$ cat config.mk
export PLATFORM = asap7
export DESIGN_NAME = chip8_mem_arbiter
export DESIGN_NICKNAME = d
export VERILOG_FILES = /design/src/rtl/chip8_pkg.sv /design/src/rtl/rr_arbiter.sv /design/src/rtl/chip8_mem_arbiter.sv
export SDC_FILE = /design/constraint.sdc
export NUM_CORES = 1
export LEC_CHECK = 0
export ABC_CLOCK_PERIOD_IN_PS = 660
export BUFFER_PORTS_ARGS = -buffer_cell BUFx2_ASAP7_75t_R
export CAP_MARGIN = 20
export CORE_MARGIN = 1.2
export CORE_UTILIZATION = 40
export CORNER = BC
export CTS_BUF_LIST = BUFx4_ASAP7_75t_R
export DETAILED_ROUTE_END_ITERATION = 8
export MAX_ROUTING_LAYER = M5
export PLACE_DENSITY = 0.7
export SLEW_MARGIN = 10
export SYNTH_ARGS = -nofsm -noshare
export SYNTH_HDL_FRONTEND = slang
export SYNTH_HIERARCHICAL = 1
export SYNTH_MINIMUM_KEEP_SIZE = 0
export SYNTH_SLANG_ARGS = --single-unit
$ cat constraint.sdc
# times in ps, capacitances in fF
create_clock -name clk -period 660 [get_ports clk]
set_clock_uncertainty 20 [all_clocks]
set_input_delay 198 -clock clk [delete_from_list [all_inputs] [get_ports clk]]
set_output_delay 198 -clock clk [all_outputs]
set_load 0.5 [all_outputs]
$ cat src/rtl/chip8_pkg.sv
// Shared sizes, write-protection limit and requester IDs for the CHIP-8 memory arbiter.
package chip8_pkg;

    localparam int N_REQ    = 3;
    localparam int ADDR_W   = 12;
    localparam int DATA_W   = 8;
    localparam int LOCK_MAX = 16;

    localparam logic [ADDR_W-1:0] PROT_LIMIT = 12'h200;

    localparam int REQ_FETCH = 0;
    localparam int REQ_CPU   = 1;
    localparam int REQ_SPR   = 2;

endpackage

$ cat src/rtl/rr_arbiter.sv
// Rotating-priority single grant; a valid owner masks every other requester.
module rr_arbiter #(
    parameter int N  = 3,
    parameter int PW = $clog2(N)
) (
    input  logic [N-1:0]  req_i,
    input  logic [PW-1:0] ptr_i,
    input  logic          own_vld_i,
    input  logic [PW-1:0] own_id_i,
    output logic [N-1:0]  gnt_o
);

    logic          found;
    logic [PW-1:0] idx;

    always_comb begin
        gnt_o = '0;
        found = 1'b0;
        idx   = '0;
        if (own_vld_i) begin
            if (req_i[own_id_i]) gnt_o[own_id_i] = 1'b1;
        end else begin
            for (int k = 0; k < N; k++) begin
                idx = PW'((int'(ptr_i) + k) % N);
                if (!found && req_i[idx]) begin
                    gnt_o[idx] = 1'b1;
                    found      = 1'b1;
                end
            end
        end
    end

endmodule

$ cat src/rtl/chip8_mem_arbiter.sv
// Arbitrates the single-port CHIP-8 memory between fetch, CPU data and sprite requesters,
// with bus lock, protected-region write drop and a 2-stage read response pipeline.
module chip8_mem_arbiter
    import chip8_pkg::*;
(
    input  logic                      clk,
    input  logic                      rst_n,
    input  logic [N_REQ-1:0]          req_i,
    input  logic [N_REQ-1:0]          we_i,
    input  logic [N_REQ-1:0]          lock_i,
    input  logic [N_REQ*ADDR_W-1:0]   addr_i,
    input  logic [N_REQ*DATA_W-1:0]   wdata_i,
    output logic [N_REQ-1:0]          gnt_o,
    output logic [N_REQ-1:0]          rvalid_o,
    output logic [DATA_W-1:0]         rdata_o,
    output logic                      wr_err_o,
    output logic                      lock_abort_o,
    output logic [ADDR_W-1:0]         mem_addr_o,
    output logic                      mem_we_o,
    output logic [DATA_W-1:0]         mem_wdata_o,
    input  logic [DATA_W-1:0]         mem_rdata_i
);

    localparam int PW = $clog2(N_REQ);
    localparam int CW = $clog2(LOCK_MAX + 1);

    logic [PW-1:0]     rr_ptr_q, rr_ptr_d;
    logic              own_vld_q, own_vld_d;
    logic [PW-1:0]     own_id_q, own_id_d;
    logic [CW-1:0]     lock_cnt_q, lock_cnt_d;
    logic [ADDR_W-1:0] mem_addr_q, mem_addr_d;
    logic [DATA_W-1:0] mem_wdata_q, mem_wdata_d;
    logic              mem_we_q, mem_we_d;
    logic              wr_err_q, wr_err_d;
    logic              abort_q, abort_d;
    logic              s1_vld_q, s1_vld_d, s2_vld_q, s2_vld_d;
    logic [PW-1:0]     s1_id_q, s1_id_d, s2_id_q, s2_id_d;

    logic              hs;
    logic [PW-1:0]     hs_id;
    logic [ADDR_W-1:0] sel_addr;
    logic [DATA_W-1:0] sel_wdata;
    logic              sel_we, sel_lock, sel_prot;

    rr_arbiter #(.N(N_REQ), .PW(PW)) u_rr (
        .req_i     (req_i),
        .ptr_i     (rr_ptr_q),
        .own_vld_i (own_vld_q),
        .own_id_i  (own_id_q),
        .gnt_o     (gnt_o)
    );

    always_comb begin
        hs    = |gnt_o;
        hs_id = '0;
        for (int i = 0; i < N_REQ; i++) begin
            if (gnt_o[i]) hs_id = PW'(i);
        end
        sel_addr  = addr_i[int'(hs_id)*ADDR_W +: ADDR_W];
        sel_wdata = wdata_i[int'(hs_id)*DATA_W +: DATA_W];
        sel_we    = we_i[hs_id];
        sel_lock  = lock_i[hs_id];
        sel_prot  = sel_addr < PROT_LIMIT;

        rr_ptr_d    = rr_ptr_q;
        mem_addr_d  = mem_addr_q;
        mem_wdata_d = mem_wdata_q;
        mem_we_d    = 1'b0;
        wr_err_d    = 1'b0;
        s1_vld_d    = 1'b0;
        s1_id_d     = s1_id_q;
        s2_vld_d    = s1_vld_q;
        s2_id_d     = s1_id_q;
        own_vld_d   = own_vld_q;
        own_id_d    = own_id_q;
        lock_cnt_d  = own_vld_q ? lock_cnt_q + 1'b1 : '0;
        abort_d     = 1'b0;

        if (hs) begin
            rr_ptr_d    = (hs_id == PW'(N_REQ - 1)) ? '0 : hs_id + 1'b1;
            mem_addr_d  = sel_addr;
            mem_wdata_d = sel_wdata;
            mem_we_d    = sel_we && !sel_prot;
            wr_err_d    = sel_we && sel_prot;
            s1_vld_d    = !sel_we;
            s1_id_d     = hs_id;
            if (sel_lock) begin
                own_vld_d = 1'b1;
                own_id_d  = hs_id;
            end else begin
                own_vld_d  = 1'b0;
                lock_cnt_d = '0;
            end
        end

        // Watchdog only fires if the owner did not release on its own this cycle.
        if (own_vld_q && own_vld_d && lock_cnt_q == CW'(LOCK_MAX - 1)) begin
            own_vld_d  = 1'b0;
            lock_cnt_d = '0;
            abort_d    = 1'b1;
        end
    end

    always_ff @(posedge clk or negedge rst_n) begin
        if (!rst_n) begin
            rr_ptr_q    <= '0;
            own_vld_q   <= 1'b0;
            own_id_q    <= '0;
            lock_cnt_q  <= '0;
            mem_addr_q  <= '0;
            mem_wdata_q <= '0;
            mem_we_q    <= 1'b0;
            wr_err_q    <= 1'b0;
            abort_q     <= 1'b0;
            s1_vld_q    <= 1'b0;
            s1_id_q     <= '0;
            s2_vld_q    <= 1'b0;
            s2_id_q     <= '0;
        end else begin
            rr_ptr_q    <= rr_ptr_d;
            own_vld_q   <= own_vld_d;
            own_id_q    <= own_id_d;
            lock_cnt_q  <= lock_cnt_d;
            mem_addr_q  <= mem_addr_d;
            mem_wdata_q <= mem_wdata_d;
            mem_we_q    <= mem_we_d;
            wr_err_q    <= wr_err_d;
            abort_q     <= abort_d;
            s1_vld_q    <= s1_vld_d;
            s1_id_q     <= s1_id_d;
            s2_vld_q    <= s2_vld_d;
            s2_id_q     <= s2_id_d;
        end
    end

    always_comb begin
        rvalid_o = '0;
        if (s2_vld_q) rvalid_o[s2_id_q] = 1'b1;
        rdata_o = s2_vld_q ? mem_rdata_i : '0;
    end

    assign mem_addr_o   = mem_addr_q;
    assign mem_we_o     = mem_we_q;
    assign mem_wdata_o  = mem_wdata_q;
    assign wr_err_o     = wr_err_q;
    assign lock_abort_o = abort_q;

endmodule

==> flow_summary_export.csv, run 1 <==
group,metric,value,unit
worst_setup_path,arrival,312,ps
finish,multi_input_area,15.38,um2
route,wl_m3,376,um
sta,fin_crit_sh,80.27,%
yosys,yosys.area.top_type_share,43.47,%
worst_setup_path,crit_top_cell,"BUFx2",
yosys,yosys.area.top_type,"DFFASRHQNx1",
worst_setup_path,worst_setup_path_end_kind,"primary output",
route,vias,2742,
pwr,vdd_ir_drop_max,2.975,mV
worst_setup_path,path_cells,"BUFx2 > OA211x2 > OR4x1 > NAND2x1 > BUFx2",
worst_setup_path,critPathRequiredTime,442,ps
clock_network,clock_latency,42,ps
die,io_pins,116,
finish,register_area,14.41,um2
global_routing,grt_overflow,0,
clock_network,hold_buffers,0,
finish,nNetsFinal,459,
die,rows,33,
sta,grt_setup_unrepaired,"no",
worst_setup_path,cp-start-kind,"input port",
worst_setup_path,max_stage_delay,28,ps
pwr,p_leak,21.05,nW
worst_setup_path,critPathSlowestCell,"OR4x1",
place,port-buffer-count,115,
yosys,synthTopCellsByArea,"DFFASRHQNx1 43%, OA22x2 15%, OA21x2 7.7%, INVx1 5.4%, AND2x2 3.2%",
clock_network,cts.sinks,38,
clock_network,cts_inserted_buffers,5,
sta,worst_slack,130.2,ps
clock_network,cts_setup_buffers,0,
finish,syn_to_final_growth,34.19,%
yosys,synth.most_common_cell,"INVx1",
route,route.antenna.remaining_nets,0,
global_routing,grt_max_degree,39,
worst_setup_path,worstSetupPathType,"in2out",
route,viasPerCell,6.134,
clock_network,cts_tree,"done",
route,drt_first_iter_violations,56,
yosys,synth_flop_cell,"DFFASRHQNx1",
finish,drive_gt1_share,55.64,%
clock_network,cts_resized,0,
sta,finalSetupViolCount,0,
route,wl_per_cell,1.808,um
yosys,ys_warn_count,33,
global_routing,grt_pass1_wl,1303,um
global_routing,track_usage,9.737,%
route,wl_m4,73,um
die,start_util,41.24,%
worst_hold_path,hold_class,"reg2reg",
global_routing,grt_pass1_vias,2760,
route,wirelength,808,um
worst_setup_path,worst-path-max-fanout,8,
place,gp_congestion,0.6173,
die,core_area,80.35,um2
yosys,ys_ff_latch,38,
finish,diodes,0,
die,die-area,132.3,um2
die,die_height,11.50,um
sta,tightest_slew,131.2,ps
die,die_x,11.50,um
yosys,postSynthCellCount,234,
run,cap_violations,0,
sta,tns,0,ps
clock_network,htreeDepth,2,
sta,drv_slew,0,
sta,final-hold-violation-count,0,
yosys,async_flop_share,100.0,%
finish,fillers,475,
yosys,yosysSeqAreaShare,43.47,%
place,dp_slack,131.4,ps
clock_network,cts_buffer_depth,2,
route,drtPass1Iterations,3,
yosys,synth.distinct_cells,28,
yosys,synth_area,33.14,um2
sta,maxSlewHeadroom,59.00,%
pwr,powerDensity,11990,nW/um2
clock_network,path_clk_slew,17,ps
sta,fmax,1.888,GHz
place,place_hpwl,625.7,um
sta,period_minus_slack,529.8,ps
route,drcViolationCount,0,
clock_network,root_buffer,"BUFx4",
yosys,synthTopCellsByCount,"41 x INVx1, 38 x DFFASRHQNx1, 34 x OA22x2",
route,drt-m2-wl,292,um
yosys,syn_area_per_cell,0.1416,um2
status,status,"completed",
[worst paths after layout]
kind                           start       endpoint  slack [ps]  cells after the start
min reg2reg                 s1_vld_q       s2_vld_q          11                      1
min                         s1_vld_q       s2_vld_q          11                      1
max in group asynchronous      rst_n  mem_addr_o[5]         436                      1
max                         req_i[1]       gnt_o[0]         130                      5
min in group asynchronous      rst_n       wr_err_o         151                      1
max reg2reg                own_vld_q      own_vld_q         302                      8
[power by group]
group          switching (mW)  internal (mW)
Sequential             0.0158          0.140
Combinational           0.149          0.178
Clock                  0.0303         0.0203
Total                   0.196          0.338
[layout by cell type (no fill, tap or decap)]
master and count:
OR3x2 2, AO22x2 1, AND4x1 4, BUFx3 1, BUFx2 115, OR2x2 3, AO221x1 1, OAI22x1 2
INVx2 3, BUFx4 5, OA21x2 25, NAND2x1 10, INVx3 2, OR4x1 2, AND3x1 8, OR3x1 2
TIEHIx1 38, INVx1 41, OA31x2 1, AO21x1 12, XOR2x2 1, AOI21x1 1, OA211x2 4, AND2x2 12
DFFASRHQNx1 38, AND4x2 3, OA22x2 34, OAI21x1 6, NOR2x1 4
[layout make-up]
class,count,share of cell area [%]
Tie cell,38,3.738
Inverter,43,4.295
Tap cell,66,4.328
Multi-Input combinational cell,138,34.59
Clock inverter,3,0.4590
Sequential cell,38,32.39
Timing Repair Buffer,116,19.05
Clock buffer,5,1.148
[cell families after synthesis]
kind of cell              Yosys count  share of synthesized area (%)
buffers and inverters              57                          9.987
and+or+nand+nor                    50                          13.81
DFF                                38                          43.47
AOI/OAI and AO/OA                  87                          32.12
other                               1                         0.1320
xor gates and xnor gates            1                         0.4839
[sequential cells by signal, indices dropped and copies added, names as in the netlist, 2 cells and up]
register     flops
mem_addr_o      12
rr_ptr_q         2
own_id_q         2
s2_id_q          2
mem_wdata_o      8
lock_cnt_q       5
[metal layers]
metal / share of wire, % / vias up / track usage (%)
M1: - / 1058 / -
M2: 36 / 1432 / 15.40
M3: 47 / 184 / 14.76
M4: 9.0 / 68 / 2.708
M5: 8.2 / 0 / 3.869
M6: 0 / 0 / -
M7: 0 / - / -
[worst max-delay path: cells and delay by family]
| kind | cells | cell delay (ps) |
|---|---|---|
| AND/OR/NAND/NOR | 2 | 55 |
| buffers and inverters | 2 | 35 |
| AO/OA/AOI/OAI | 1 | 23 |
[stage by stage]
stage          power [mW]  std cells  hold slack (ps)  area, um2  utilization (%)
5_1_grt            0.5561        447            11.46      44.47            55.34
2_1_floorplan      0.4329        271            10.83      34.76                -
4_1_cts            0.5370        447            11.21      44.47            55.34
6_report           0.5334        447            10.75      44.47            55.34
3_5_place_dp       0.4867        439            11.39      43.75            54.45
3_3_place_gp       0.4838        439            10.96      43.75            54.45
Note: power is estimated with default switching activity, not from simulation.
==> run 2, diff against run 1 <==
- ABC_CLOCK_PERIOD_IN_PS: 660 -> 470
- PLACE_DENSITY: 0.7 -> 0.72
- clock period: 660 -> 470 ps (I/O delays scaled with it)
==> run 2 against run 1 <==
Clock power grew 33%. Critical path depth is the same. Routed wire length shrank 4.5%. Combinational power grew 40%. Via count shrank 2.1%. Flip-flop and latch count is the same. First-iteration DRC count grew 89%. Register-to-register slack lost 160 ps. Die area is the same.
==> flow_summary_export.csv, run 2 (same netlist as run 1, synthesis figures left out) <==
group,metric,value,unit
status,status,"completed",
pwr,powerDensity,16710,nW/um2
route,drt_first_iter_violations,106,
clock_network,cts_setup_buffers,0,
worst_setup_path,critPathRequiredTime,309,ps
die,rows,33,
route,viasPerCell,5.993,
place,placed_cell_area,43.93,um2
worst_setup_path,worstSetupPathType,"in2out",
sta,tns,0,ps
sta,grt_setup_unrepaired,"no",
pwr,vdd_ir_drop_max,3.970,mV
sta,final-hold-violation-count,0,
place,port-buffer-count,115,
die,die-area,132.3,um2
finish,final_common_cell,"BUFx2",
global_routing,grt_overflow,0,
global_routing,grt_pass1_wl,1262,um
clock_network,path_clk_slew,16,ps
clock_network,htreeDepth,2,
place,dp_slack,55.32,ps
sta,maxSlewHeadroom,57.75,%
global_routing,grt_pass1_vias,2762,
global_routing,track_usage,9.323,%
sta,worst_slack,54.76,ps
finish,nNetsFinal,461,
run,cap_violations,0,
worst_setup_path,reg2reg_slack,142,ps
worst_hold_path,hold_class,"reg2reg",
clock_network,cts.sinks,38,
worst_setup_path,r2r-end,"mem_wdata_o[2]",
finish,largest_reg_flops,12,
route,wl_per_cell,1.723,um
finish,fin_util,55.47,%
pwr,p_leak,21.18,nW
worst_setup_path,arrival,254,ps
worst_setup_path,crit_path_end,"gnt_o[0]",
place,place_hpwl,618.2,um
clock_network,cts_resized,0,
worst_setup_path,startpoint,"req_i[2]",
finish,diodes,0,
die,die_height,11.50,um
sta,finalSetupViolCount,0,
die,die_x,11.50,um
worst_setup_path,r2r_start,"own_vld_q",
clock_network,cts_tree,"done",
worst_setup_path,worst_setup_path_end_kind,"primary output",
route,drtPass1Iterations,3,
clock_network,hold_buffers,0,
die,core_area,80.35,um2
worst_setup_path,worst-path-max-fanout,8,
finish,drive_gt1_share,55.76,%
route,drcViolationCount,0,
sta,drv_slew,0,
sta,tightest_slew,135.2,ps
sta,fmax,2.408,GHz
die,io_pins,116,
sta,fin_crit_sh,88.35,%
sta,period_minus_slack,415.2,ps
worst_setup_path,ff2ff_path_depth,9,
finish,syn_to_final_growth,34.49,%
worst_setup_path,cp-start-kind,"input port",
route,wirelength,772,um
clock_network,cts_buffer_depth,2,
clock_network,cts_inserted_buffers,5,
route,route.antenna.remaining_nets,0,
route,vias,2685,
global_routing,grt_max_degree,39,
clock_network,clock_latency,41,ps
place,gp_congestion,0.5935,
die,start_util,41.24,%
clock_network,root_buffer,"BUFx4",
finish,design_area,44.57,um2
finish,final_cell_mix,"115 x BUFx2, 41 x INVx1, 38 x DFFASRHQNx1, 38 x TIEHIx1, 34 x OA22x2",
run 2: cell types whose count changed in the layout (fill, tap and decap cells not counted), sizes merged:
cell | previous run | this run
BUF | 121 | 123
INV | 46 | 45
run 2: critical path, cell delays in order:
cell,delay [ps]
BUFx2,14
OA211x2,22
OR4x1,27
NAND2x1,28
BUFx2,21
run 2: layout make-up:
| class | instances | area [um2] |
|---|---|---|
| clock inverters | 2 | 0.1312 |
| repair buffers | 118 | 8.646 |
| inverters | 43 | 1.910 |
| clock buffers | 5 | 0.5103 |
| flip-flops and latches | 38 | 14.41 |
| well taps | 66 | 1.925 |
| fillers | 483 | 35.78 |
| tie cells | 38 | 1.662 |
| multi-input cells | 138 | 15.38 |
run 2: worst min-delay path by stage:
stage,from,end,slack (ps),cells past startpoint
floorplan,s1_vld_q,s2_vld_q,11,1
global placement,s1_vld_q,s2_vld_q,12,1
detailed placement,s1_vld_q,s2_vld_q,12,1
CTS,s1_vld_q,s2_vld_q,11,1
global route,s1_vld_q,s2_vld_q,13,1
finish,s1_vld_q,s2_vld_q,11,1
run 2: per-stage QoR:
stage / hold slack [ps] / power [mW] / instances
2_1_floorplan: 10.83 / 0.6079 / 271
3_3_place_gp: 11.63 / 0.6798 / 441
3_5_place_dp: 11.55 / 0.6834 / 441
4_1_cts: 11.45 / 0.7498 / 448
5_1_grt: 12.77 / 0.7775 / 448
6_report: 11.31 / 0.7446 / 448
run 2: routing by layer:
metal	wire, um	up-vias	GRT usage, %
M5	62	0	3.654
M1	-	1061	-
M3	361	185	13.90
M6	0	0	-
M2	276	1373	14.91
M4	72	66	2.767
M7	0	-	-
run 2: power breakdown:
| group | internal, mW | switching [mW] | total (mW) |
|---|---|---|---|
| registers | 0.196 | 0.0219 | 0.218 |
| clock network | 0.0274 | 0.0398 | 0.0671 |
| logic | 0.251 | 0.208 | 0.459 |
